--- src/rtl/mem_access_unit.sv ---
// Memory-access stage: sequences one data-memory access per request, owns the stack pointer,
// and returns the result to write-back. All memory-facing outputs come straight from flops.
//
// state    | meaning
// ---------|-----------------------------------------------------------
// ST_IDLE  | ready for a request; fault is checked on acceptance
// ST_ACCESS| memory enable/address/data held for exactly one cycle
// ST_RESP  | response held on wb_* until write-back takes it
module mem_access_unit #(
   parameter int ADDR_WIDTH  = 8,
   parameter int DATA_WIDTH  = 32,
   parameter int STACK_TOP   = 255,
   parameter int STACK_LIMIT = 192
) (
   input  logic                  clk_i,
   input  logic                  rst_ni,
   input  logic                  req_valid_i,
   output logic                  req_ready_o,
   input  logic [1:0]            req_op_i,
   input  logic [31:0]           req_addr_i,
   input  logic [DATA_WIDTH-1:0] req_wdata_i,
   input  logic [4:0]            req_rd_i,
   output logic [31:0]           mem_address_o,
   output logic [DATA_WIDTH-1:0] mem_wdata_o,
   input  logic [DATA_WIDTH-1:0] mem_rdata_i,
   output logic                  sig_enable_read_o,
   output logic                  sig_enable_write_o,
   output logic                  wb_valid_o,
   input  logic                  wb_ready_i,
   output logic [DATA_WIDTH-1:0] wb_data_o,
   output logic [4:0]            wb_rd_o,
   output logic                  wb_we_o,
   output logic                  wb_fault_o,
   output logic [ADDR_WIDTH-1:0] sp_o
);

   localparam logic [1:0] OP_LOAD  = 2'b00;
   localparam logic [1:0] OP_STORE = 2'b01;
   localparam logic [1:0] OP_PUSH  = 2'b10;
   localparam logic [1:0] OP_POP   = 2'b11;

   localparam logic [ADDR_WIDTH-1:0] SP_TOP  = ADDR_WIDTH'(STACK_TOP);
   localparam logic [ADDR_WIDTH-1:0] SP_FULL = ADDR_WIDTH'(STACK_LIMIT - 1);
   localparam logic [ADDR_WIDTH-1:0] SP_ONE  = ADDR_WIDTH'(1);

   typedef enum logic [1:0] {
      ST_IDLE   = 2'd0,
      ST_ACCESS = 2'd1,
      ST_RESP   = 2'd2
   } state_e;

   state_e                  state_q;
   logic [1:0]              op_q;
   logic [ADDR_WIDTH-1:0]   sp_q;
   logic [31:0]             mem_address_q;
   logic [DATA_WIDTH-1:0]   mem_wdata_q;
   logic                    rd_en_q;
   logic                    wr_en_q;
   logic                    wb_valid_q;
   logic [DATA_WIDTH-1:0]   wb_data_q;
   logic [4:0]              wb_rd_q;
   logic                    wb_we_q;
   logic                    wb_fault_q;

   logic                    fault_d;
   logic                    is_write_d;
   logic [ADDR_WIDTH-1:0]   acc_addr_d;

   // Fault and target address are decided from the request and the current sp at acceptance.
   always_comb begin
      fault_d    = 1'b0;
      acc_addr_d = '0;
      is_write_d = (req_op_i == OP_STORE) || (req_op_i == OP_PUSH);
      case (req_op_i)
         OP_LOAD, OP_STORE: begin
            fault_d    = |req_addr_i[31:ADDR_WIDTH];
            acc_addr_d = req_addr_i[ADDR_WIDTH-1:0];
         end
         OP_PUSH: begin
            fault_d    = (sp_q == SP_FULL);
            acc_addr_d = sp_q;
         end
         default: begin
            fault_d    = (sp_q == SP_TOP);
            acc_addr_d = sp_q + SP_ONE;
         end
      endcase
   end

   always_ff @(posedge clk_i or negedge rst_ni) begin
      if (!rst_ni) begin
         state_q       <= ST_IDLE;
         op_q          <= OP_LOAD;
         sp_q          <= SP_TOP;
         mem_address_q <= '0;
         mem_wdata_q   <= '0;
         rd_en_q       <= 1'b0;
         wr_en_q       <= 1'b0;
         wb_valid_q    <= 1'b0;
         wb_data_q     <= '0;
         wb_rd_q       <= '0;
         wb_we_q       <= 1'b0;
         wb_fault_q    <= 1'b0;
      end else begin
         case (state_q)
            ST_IDLE: begin
               if (req_valid_i) begin
                  op_q    <= req_op_i;
                  wb_rd_q <= req_rd_i;
                  if (fault_d) begin
                     wb_fault_q <= 1'b1;
                     wb_we_q    <= 1'b0;
                     wb_data_q  <= '0;
                     wb_valid_q <= 1'b1;
                     state_q    <= ST_RESP;
                  end else begin
                     mem_address_q <= 32'(acc_addr_d);
                     mem_wdata_q   <= is_write_d ? req_wdata_i : '0;
                     rd_en_q       <= !is_write_d;
                     wr_en_q       <= is_write_d;
                     wb_fault_q    <= 1'b0;
                     state_q       <= ST_ACCESS;
                  end
               end
            end
            ST_ACCESS: begin
               rd_en_q       <= 1'b0;
               wr_en_q       <= 1'b0;
               mem_address_q <= '0;
               mem_wdata_q   <= '0;
               wb_valid_q    <= 1'b1;
               wb_we_q       <= rd_en_q;
               wb_data_q     <= rd_en_q ? mem_rdata_i : '0;
               if (op_q == OP_PUSH) begin
                  sp_q <= sp_q - SP_ONE;
               end else if (op_q == OP_POP) begin
                  sp_q <= sp_q + SP_ONE;
               end
               state_q <= ST_RESP;
            end
            ST_RESP: begin
               if (wb_ready_i) begin
                  wb_valid_q <= 1'b0;
                  wb_data_q  <= '0;
                  wb_rd_q    <= '0;
                  wb_we_q    <= 1'b0;
                  wb_fault_q <= 1'b0;
                  state_q    <= ST_IDLE;
               end
            end
            default: state_q <= ST_IDLE;
         endcase
      end
   end

   assign req_ready_o        = (state_q == ST_IDLE);
   assign mem_address_o      = mem_address_q;
   assign mem_wdata_o        = mem_wdata_q;
   assign sig_enable_read_o  = rd_en_q;
   assign sig_enable_write_o = wr_en_q;
   assign wb_valid_o         = wb_valid_q;
   assign wb_data_o          = wb_data_q;
   assign wb_rd_o            = wb_rd_q;
   assign wb_we_o            = wb_we_q;
   assign wb_fault_o         = wb_fault_q;
   assign sp_o               = sp_q;

endmodule

--- config.mk ---
export PLATFORM = asap7
export DESIGN_NAME = mem_access_unit
export DESIGN_NICKNAME = d
export VERILOG_FILES = /design/src/rtl/mem_access_unit.sv
export SDC_FILE = /design/constraint.sdc
export NUM_CORES = 1
export LEC_CHECK = 0
export BUFFER_PORTS_ARGS = -buffer_cell BUFx2_ASAP7_75t_R
export CORE_ASPECT_RATIO = 0.7
export CORE_MARGIN = 1
export CORE_UTILIZATION = 35
export CORNER = BC
export DETAILED_ROUTE_END_ITERATION = 8
export GPL_TIMING_DRIVEN = 0
export MAX_ROUTING_LAYER = M5
export PLACE_DENSITY_LB_ADDON = 0.1
export SLEW_MARGIN = 10
export SYNTH_ARGS = -nofsm -noshare
export SYNTH_HDL_FRONTEND = slang
export SYNTH_SLANG_ARGS = --single-unit
export TNS_END_PERCENT = 30
--- constraint.sdc ---
# times in ps, capacitances in fF
create_clock -name clk_i -period 195 [get_ports clk_i]
set_input_delay 9.75 -clock clk_i [delete_from_list [all_inputs] [get_ports clk_i]]
set_output_delay 9.75 -clock clk_i [all_outputs]
set_load 2 [all_outputs]
==> run_results.csv, run 1 <==
group,metric,value,unit
min_path,min_path_type,"input port to register",
logic_synthesis,seq_area_frac_synth,51.6,%
layout,final_cell_area,110,um^2
drt,wl_per_cell,1.86,um
logic_synthesis,synthTopCellsByCount,"INVx1 (101), DFFASRHQNx1 (94), AO21x1 (52)",
clock_network,clkSinkCount,94,
global_route,grt_pass1_wl,3150,um
drt,vias,6845,
drt,dr.first_iter.drc_count,174,
drt,postRouteAntennaNets,0,
setup_path,cp.arrival,255,ps
pwr,switchingPower,1.28,mW
setup_path,start_kind,"register",
logic_synthesis,yosysMostFrequentCell,"INVx1",
logic_synthesis,synth-main-ff-cell,"DFFASRHQNx1",
clock_network,worstSkewPairLatency,50,ps
drt,drt_wl_total,2060,um
setup_path,critPathMaxFanout,10,
clock_network,cts_tree,"done",
place,port_buffers,196,
logic_synthesis,ys_warn_count,1,
pwr,cellInternalPower,1.99,mW
logic_synthesis,ys_ff_latch,94,
logic_synthesis,yosys-top-cells-area,"DFFASRHQNx1 (52%), AO21x1 (6.6%), AO32x1 (6.4%)",
floorplan,die_area,258,um^2
sta,slew_violations,0,
layout,syn2layout_area_growth,58.9,%
sta,fmax,4760,MHz
layout,regArea,35.6,um^2
floorplan,die_h,13.7,um
pwr,pwr_density_cell,29900,nW/um^2
clock_network,clock-root-buffer,"BUFx4",
sta,tightest_slew,137,ps
place,pre_cts_slack,-21.4,ps
floorplan,fp.coreArea,194,um^2
flow_run,drv_cap,0,
sta,max_slew_margin,57.2,%
global_route,grt_max_degree,53,
pwr,clkPwrFrac,12.1,%
logic_synthesis,synth_top_area_cell,"DFFASRHQNx1",
pwr,comb_power_share,55.1,%
floorplan,die_w,18.8,um
logic_synthesis,yosysTopAreaCellShare,51.6,%
layout,num-nets-final,1126,
run_status,violations,"setup timing",
global_route,track_usage,12.3,%
sta,setup_slack,-15.3,ps
global_route,grt_pass1_vias,6468,
pwr,leakagePower,55.2,nW
logic_synthesis,async_flop_share,100,%
layout,fill_cells,1071,
sta,hold_slack,2.08,ps
clock_network,clk_pin_slew,21,ps
sta,rsz0062_at_grt,"true",
pwr,finalPower,3.27,mW
layout,drive_gt1_share,52.2,%
sta,period_share,108,%
logic_synthesis,synth_area,69.0,um^2
logic_synthesis,synthCells,484,
pwr,switching_share,39.2,%
sta,setup_viol,70,
place,dp.cells,883,
layout,diodes,0,
pwr,vdd_drop_max,0.00834,V
layout,finalNonFillerCells,1109,
logic_synthesis,avgSynthCellArea,0.143,um^2
setup_path,crit_required,240,ps
setup_path,end_kind,"register",
drt,drc,0,
place,gp_congestion,0.599,
clock_network,cts_buffers,9,
floorplan,io_pins,222,
floorplan,initial_utilization,35.5,%
global_route,gr-total-overflow,0,
clock_network,htreeDepth,3,
sta,finalCriticalPeriod,210,ps
run_status,outcome,"complete, but fails checks",
sta,fin_skew,3.67,ps
place,post_dp_cell_area,91.9,um^2
sta,hold_violations,0,
setup_path,worst-setup-path-type,"register to register",
drt,dr.pass1.iters,4,
logic_synthesis,yosysUniqueCellTypes,34,
drt,vias_per_cell,6.17,
pwr,pwr-share-seq,32.8,%
place,dp_hpwl,1430,um
clock_network,clockBufferDepth,2,
layout,multiInputGateArea,24.2,um^2
floorplan,core.rowCount,43,
-- placed cells by master, fill, tap and decap left out, types with 2 or more instances in the layout --
master	netlist	layout
TIEHIx1	1	94
INVx4	0	3
OR3x1	7	7
XOR2x2	2	2
AO32x1	38	38
BUFx6f	1	14
INVx2	1	2
OR4x1	10	10
NOR2x1	5	5
OR5x1	2	2
XNOR2x2	13	13
OA211x2	11	11
AND3x1	6	6
AO21x1	52	52
INVx1	101	100
BUFx4f	0	2
AND5x1	34	34
AND4x1	3	3
TIELOx1	1	24
AND2x2	9	9
BUFx2	50	435
BUFx3	12	19
NAND2x1	17	15
NAND2x2	0	2
DFFASRHQNx1	94	94
BUFx4	0	9
OR2x2	3	3
-- kinds of logic after synthesis --
family / count (synthesis) / share of synthesized area (%)
XOR/XNOR: 16 / 3.74
AND/OR/NAND/NOR: 99 / 14.8
flip-flops: 94 / 51.6
AO/OA/AOI/OAI: 108 / 16.2
buffers and inverters: 165 / 13.5
other: 2 / 0.127
-- worst max-delay path, stage by stage (launching register included) --
cell and delay, ps:
DFFASRHQNx1 59, NOR3x2 13, AND5x2 33, OAI22x1 13
BUFx6f 17, AO21x2 26, BUFx6f 19, AO32x1 23
-- area by class of cell --
cell class,count,area share (%)
inverter,102,4.10
clock inverter,6,0.691
tie,118,4.71
sequential,94,32.5
multi-input combinational,223,22.1
clock buffer,9,0.838
timing repair buffer,408,27.8
tap,86,2.29
buffer,63,5.04
-- routing by layer --
layer,GRT usage (%),vias to the layer above,routed length (um)
M7,-,-,0
M6,-,0,0
M5,2.96,0,90
M4,3.13,120,234
M3,17.8,547,935
M2,22.6,3591,801
M1,-,2587,-
-- state kept, by name, summed over array words and instances, names as in the netlist --
name	count
wb_we_o	1
mem_wdata_o	32
sig_enable_read_o	1
state_q	2
wb_rd_o	5
wb_valid_o	1
wb_data_o	32
op_q	2
mem_address_o	8
sig_enable_write_o	1
wb_fault_o	1
sp_o	8
-- what timing repair did --
action                     in CTS  in global routing
hold buffers                  182                 12
pin swaps                       9                  3
setup buffers                   9                  5
setup endpoints to repair      77                 77
hold endpoints to repair      120                 12
gates resized for setup         7                 10
gates cloned                    0                  3
-- stage by stage --
| step | util, % | setup TNS [ps] |
|---|---|---|
| final | 56.4 | -759 |
| after global routing | 56.4 | -1109 |
| after CTS | 55.5 | -776 |
| after detailed placement | 47.3 | -1221 |
| after global placement | 47.1 | -1046 |
| after floorplan | - | -38.2 |
-- power by group through the flow --
stage	clock (mW)	combinational [mW]	sequential [mW]
floorplan	0	1.13	1.09
global placement	0	1.58	1.10
detailed placement	0	1.60	1.10
CTS	0.408	1.75	1.08
global route	0.425	1.89	1.09
finish	0.396	1.80	1.08
-- worst paths after layout --
kind                          startpoint               end  slack, ps  cells after the start
max in group asynchronous         rst_ni    mem_wdata_o[8]        121                      6
hold / removal             req_addr_i[0]  mem_address_o[0]          2                      4
setup / recovery                 sp_o[4]      wb_data_o[0]        -15                      7
min in group asynchronous         rst_ni   mem_wdata_o[27]         12                      6
hold reg to reg               wb_valid_o        wb_valid_o         42                      1
setup reg to reg                 sp_o[4]      wb_data_o[0]        -15                      7
No activity file was read; power rests on OpenSTA's default activity.
==> run 2, diff against run 1 <==
--- a/config.mk
+++ b/config.mk
@@ -10,6 +10,7 @@
 export CORE_MARGIN = 1
 export CORE_UTILIZATION = 35
 export CORNER = BC
+export CTS_CLUSTER_SIZE = 28
 export DETAILED_ROUTE_END_ITERATION = 8
 export GPL_TIMING_DRIVEN = 0
 export MAX_ROUTING_LAYER = M5
==> constraint.sdc (replaced) <==
# times in ps, capacitances in fF
create_clock -name clk_i -period 195 [get_ports clk_i]
set_input_delay 39 -clock clk_i [delete_from_list [all_inputs] [get_ports clk_i]]
set_output_delay 39 -clock clk_i [all_outputs]
set_load 2 [all_outputs]
==> run 2 against run 1 <==
- the flow still finishes with violations (setup timing)
- sequential share of layout area rose by 3.8 points
- clock-buffer cell count rose by 1
- register-to-register slack improved by 3 ps
- final cell count fell by 15%
- clock power rose by 8.6%
- power fell by 1.5%
- final area fell by 10%
- worst setup slack improved by 3.1 ps
- sequential power barely moved
==> run_results.csv, run 2 (synthesis gave the netlist of run 1 again) <==
group,metric,value,unit
setup_path,worst-path-stages,7,
sta,period_share,106,%
setup_path,cp.arrival,244,ps
drt,dr.first_iter.drc_count,128,
drt,postRouteAntennaNets,0,
layout,diodes,0,
sta,fin_skew,3.32,ps
floorplan,core.rowCount,43,
layout,regArea,35.6,um^2
pwr,vdd_drop_max,0.00819,V
run_status,violations,"setup timing",
layout,drive_gt1_share,43.5,%
setup_path,critPathMaxFanout,10,
run_status,outcome,"complete, but fails checks",
setup_path,worstReg2RegEnd,"mem_wdata_o[16]",
place,dp.cells,883,
floorplan,die_w,18.8,um
setup_path,worstSetupEndpoint,"mem_wdata_o[16]",
flow_run,drv_cap,0,
sta,setup_slack,-12.1,ps
clock_network,htreeDepth,3,
sta,fin_tns_setup,-605,ps
global_route,gr-total-overflow,0,
setup_path,start_kind,"register",
clock_network,clock-root-buffer,"BUFx4",
setup_path,r2r_slack,-12,ps
setup_path,end_kind,"register",
pwr,leakagePower,48.5,nW
clock_network,worstSkewPairLatency,49,ps
sta,hold_slack,2.25,ps
layout,final_common_cell,"BUFx2",
sta,max_slew_margin,57.9,%
drt,vias,6104,
setup_path,cp_slowest_stage_delay,52,ps
setup_path,crit_required,232,ps
sta,rsz0062_at_grt,"true",
setup_path,worst-setup-path-type,"register to register",
clock_network,cts_tree,"done",
global_route,grt_max_degree,49,
clock_network,clkSinkCount,94,
drt,wl_m2,765,um
pwr,finalPower,3.22,mW
layout,multiInputGateArea,24.5,um^2
sta,slew_violations,0,
floorplan,io_pins,222,
clock_network,clockBufferDepth,2,
floorplan,fp.coreArea,194,um^2
setup_path,crit_buf_inv,2,
floorplan,die_area,258,um^2
setup_path,slowest_stage,"DFFASRHQNx1",
setup_path,startpoint,"sp_o[6]",
drt,wl_per_cell,2.01,um
sta,tightest_slew,135,ps
clock_network,clk_pin_slew,22,ps
global_route,track_usage,11.3,%
global_route,grt_pass1_vias,5635,
min_path,min_path_type,"input port to register",
drt,drt_wl_total,1900,um
sta,setup_viol,66,
place,gp_congestion,0.603,
layout,final_core_util,50.6,%
setup_path,crit_chain,"XOR2x1, AND5x2, OAI22x1, BUFx6f, BUFx6f, AND5x1, AO21x1",
drt,wl_m4,216,um
global_route,grt_pass1_wl,2860,um
pwr,pwr_density_cell,32800,nW/um^2
layout,num-nets-final,963,
clock_network,cts_buffers,9,
setup_path,crit_top_cell,"BUFx6f",
sta,finalCriticalPeriod,207,ps
drt,dr.max_layer_used,"M5",
layout,finalNonFillerCells,946,
drt,drc,0,
drt,dr.pass1.iters,4,
layout,syn2layout_area_growth,42.4,%
setup_path,cp_top_family,"flip-flops",
place,dp_hpwl,1430,um
setup_path,r2r_start,"sp_o[6]",
drt,dr_wl_m3,816,um
layout,fill_cells,1095,
floorplan,die_h,13.7,um
sta,fmax,4830,MHz
setup_path,reg2reg_depth,7,
floorplan,initial_utilization,35.5,%
layout,mostFrequentLayoutCells,"BUFx2 (266), INVx1 (96), DFFASRHQNx1 (94), TIEHIx1 (94), AO21x1 (52)",
place,port_buffers,196,
drt,vias_per_cell,6.45,
sta,hold_violations,0,
## run 2: changes by cell type in the layout (fill, tap and decap cells not counted), moves of 2 or more
| cell | delta |
|---|---|
| BUFx4f | +2 |
| BUFx2 | -169 |
| INVx1 | -4 |
| INVx4 | -2 |
| INVx2 | +3 |
## run 2: worst min path at each step
stage                          startpoint             to  slack [ps]  depth (start not counted)
after floorplan                    rst_ni        sp_o[0]          13                          0
after global placement         wb_valid_o     wb_valid_o          41                          1
after detailed placement       wb_valid_o     wb_valid_o          42                          1
after CTS                 mem_rdata_i[12]  wb_data_o[12]        0.01                          2
after global routing      mem_rdata_i[26]  wb_data_o[26]        0.02                          2
final                     mem_rdata_i[26]  wb_data_o[26]           2                          2
## run 2: cell type report
cell class / count / area share [%]
clock inverter: 5 / 0.697
tie: 118 / 5.25
multi-input combinational: 225 / 24.9
clock buffer: 10 / 1.17
tap: 86 / 2.55
inverter: 102 / 4.64
sequential: 94 / 36.3
buffer: 63 / 5.74
timing repair buffer: 243 / 18.8
## run 2: layer usage
metal,GRT usage [%],vias up
M7,-,-
M6,-,0
M5,3.28,0
M4,3.90,123
M3,15.2,431
M2,20.7,3285
M1,-,2265
## run 2: worst reg2reg max path, delay by kind of cell (launching register included)
kind	cells	stage delay [ps]
flops	1	52
simple gates	2	52
buf+inv	2	35
compound gates	2	34
xor+xnor	1	23
## run 2: through the flow
stage,instance area (um^2),setup WS [ps]
5_1_grt,98.3,-16.6
2_1_floorplan,74.7,-2.28
3_3_place_gp,91.5,-28.9
3_5_place_dp,91.8,-30.5
4_1_cts,95.5,-11.8
6_report,98.3,-12.1
## run 2: what timing repair did
item,CTS,global route
setup buffers,9,5
setup endpoints to repair,79,83
gates resized for setup,10,21
hold buffers,9,21
endpoints found under the hold margin,9,22
gates cloned,1,3
pin swaps,18,15
## run 2: report_power, final
| group | total, mW | internal (mW) | leakage, nW | switching [mW] |
|---|---|---|---|---|
| clock network | 0.430 | 0.165 | 1.28 | 0.265 |
| registers | 1.08 | 0.961 | 10.0 | 0.116 |
| logic | 1.72 | 0.839 | 37.2 | 0.880 |
| total | 3.22 | 1.96 | 48.5 | 1.26 |
==> run 3, diff against run 2 <==
--- a/config.mk
+++ b/config.mk
@@ -5,6 +5,7 @@
 export SDC_FILE = /design/constraint.sdc
 export NUM_CORES = 1
 export LEC_CHECK = 0
+export ABC_AREA = 1
 export BUFFER_PORTS_ARGS = -buffer_cell BUFx2_ASAP7_75t_R
 export CORE_ASPECT_RATIO = 0.7
 export CORE_MARGIN = 1
==> run 3 against run 2 <==
- the run still ends with setup timing unresolved
- final cell count up 19%
- sequential share of layout area down 6.0 points
- flip-flop and latch count did not move
- critical path depth increased by 2
- first-iteration DRC count down 15%
- combinational power increased by 14%
- largest power group unchanged
==> run_results.csv, run 3 <==
group,metric,value,unit
layout,finalNonFillerCells,1129,
logic_synthesis,ys_warn_count,1,
sta,rsz0062_at_grt,"true",
setup_path,critPathMaxFanout,6,
layout,final_cell_area,118,um^2
clock_network,htreeDepth,3,
global_route,grt_max_degree,51,
floorplan,io_pins,222,
sta,finalCriticalPeriod,210,ps
clock_network,clockBufferDepth,2,
flow_run,drv_cap,0,
min_path,min_to,"op_q[1]",
clock_network,clkSinkCount,94,
pwr,pwr-share-seq,32.5,%
run_status,outcome,"complete, but fails checks",
min_path,hp-start,"req_op_i[1]",
logic_synthesis,synthCells,635,
sta,max_slew_margin,80.9,%
layout,diodes,0,
setup_path,start_kind,"register",
floorplan,initial_utilization,35.5,%
logic_synthesis,synthTopCellsByCount,"INVx1 (109), DFFASRHQNx1 (94), NAND2x1 (91)",
global_route,gr-total-overflow,0,
layout,fill_cells,1431,
logic_synthesis,synth_top_area_cell,"DFFASRHQNx1",
logic_synthesis,async_flop_share,100,%
clock_network,worstSkewPairLatency,50,ps
place,dp_hpwl,1540,um
global_route,track_usage,10.3,%
drt,dr.first_iter.drc_count,109,
clock_network,cts_buffers,9,
floorplan,die_w,20.7,um
place,post_dp_cell_area,109,um^2
layout,drive_gt1_share,39.9,%
clock_network,clock-root-buffer,"BUFx4",
setup_path,end_kind,"register",
sta,tightest_slew,61.1,ps
floorplan,core.rowCount,48,
min_path,min_path_type,"input port to register",
setup_path,worstReg2RegEnd,"wb_data_o[15]",
global_route,grt_pass1_vias,6354,
logic_synthesis,synth-main-ff-cell,"DFFASRHQNx1",
logic_synthesis,yosys-top-cells-area,"DFFASRHQNx1 (41%), OAI21x1 (12%), NAND2x1 (9.3%)",
layout,mostFrequentLayoutCells,"BUFx2 (272), INVx1 (103), DFFASRHQNx1 (94), TIEHIx1 (94), NAND2x1 (91)",
setup_path,r2r_slack,-15,ps
floorplan,die_h,15.1,um
sta,fin_skew,3.93,ps
pwr,switching_share,43.9,%
pwr,cellInternalPower,1.98,mW
logic_synthesis,avgSynthCellArea,0.135,um^2
place,port_buffers,195,
logic_synthesis,yosysTopAreaCellShare,41.5,%
layout,syn2layout_area_growth,37.1,%
clock_network,clk_pin_slew,23,ps
sta,fin_tns_setup,-913,ps
sta,slew_violations,0,
drt,wl_per_cell,1.79,um
drt,postRouteAntennaNets,0,
pwr,finalPower,3.53,mW
logic_synthesis,seq_area_frac_synth,41.5,%
sta,period_share,108,%
drt,dr.pass1.iters,2,
setup_path,cp.arrival,246,ps
floorplan,fp.coreArea,242,um^2
pwr,vdd_drop_max,0.00714,V
sta,fmax,4770,MHz
drt,drc,0,
logic_synthesis,yosysUniqueCellTypes,33,
drt,vias,6472,
layout,num-nets-final,1135,
setup_path,worst-setup-path-type,"register to register",
place,gp_congestion,0.586,
logic_synthesis,ys_ff_latch,94,
layout,final_core_util,48.6,%
sta,hold_slack,4.40,ps
setup_path,r2r_start,"sp_o[1]",
drt,vias_per_cell,5.73,
clock_network,cts_tree,"done",
logic_synthesis,yosysMostFrequentCell,"INVx1",
sta,setup_viol,75,
setup_path,reg2reg_depth,9,
place,pre_cts_slack,-47.3,ps
layout,final_common_cell,"BUFx2",
pwr,pwr_density_cell,30000,nW/um^2
sta,hold_violations,0,
sta,setup_slack,-14.6,ps
floorplan,die_area,313,um^2
place,dp.cells,1044,
setup_path,crit_required,232,ps
drt,drt_wl_total,2020,um
min_path,worstHoldPathCells,2,
global_route,grt_pass1_wl,3170,um
logic_synthesis,synth_area,85.9,um^2
pwr,clkPwrFrac,11.9,%
run_status,violations,"setup timing",
pwr,leakagePower,64.1,nW
pwr,switchingPower,1.55,mW
pwr,comb_power_share,55.6,%
-- run 3: how the worst max path moves through the flow --
stage             from               to  slack [ps]  depth (start not counted)
6_report       sp_o[1]    wb_data_o[15]         -15                          9
5_1_grt        sp_o[1]  mem_wdata_o[26]         -23                         10
4_1_cts        sp_o[3]     wb_data_o[9]         -16                          9
3_5_place_dp   sp_o[0]    wb_data_o[31]         -47                          9
3_3_place_gp   sp_o[0]  mem_wdata_o[22]         -48                          9
2_1_floorplan  sp_o[0]     wb_data_o[0]         -23                          9
-- run 3: cells by family (layout without fill, tap and decap cells) --
family / count (synthesis) / after routing / synth area share (%)
other: 2 / 118 / 0.102
AO/OA/AOI/OAI: 132 / 132 / 17.7
AND/OR/NAND/NOR: 231 / 231 / 27.5
buffers and inverters: 171 / 453 / 12.3
XOR/XNOR: 5 / 5 / 0.933
flip-flops: 94 / 94 / 41.5
-- run 3: layer usage --
layer	vias to the layer above	global-route usage, %	wire [um]
M1	2600	-	-
M2	3424	20.1	931
M3	316	13.9	847
M4	132	2.21	123
M5	0	2.59	114
M6	0	-	0
M7	-	-	0
-- run 3: final cells by class --
type,count,area (um^2),area share [%]
Buffer,57,5.70,4.84
Clock buffer,9,0.919,0.780
Clock inverter,7,1.09,0.929
Inverter,114,5.23,4.44
Multi-Input combinational cell,368,40.1,34.0
Sequential cell,94,35.6,30.3
Tap cell,96,2.80,2.38
Tie cell,118,5.16,4.38
Timing Repair Buffer,266,21.2,18.0
-- run 3: power by group through the flow --
stage	logic, mW	registers (mW)	clock network, mW
floorplan	1.30	1.17	0
global route	2.06	1.16	0.453
detailed placement	1.80	1.18	0
global placement	1.80	1.18	0
finish	1.96	1.15	0.422
CTS	1.96	1.15	0.436
-- run 3: critical path: stages, from the launching register on --
cell	delay, ps
DFFASRHQNx1	54
NOR2x2	15
NAND2x2	14
NOR2x2	10
NAND2x1	10
OAI21x1	12
NAND2x1	15
AOI21x1	23
BUFx3	27
OAI21x1	10
-- run 3: timing repair --
item,in CTS,in global routing
setup buffers,21,1
endpoints found under the hold margin,53,3
gates resized for setup,22,12
setup endpoints to repair,86,82
pin swaps,19,6
cloned,5,2
hold buffers,37,3
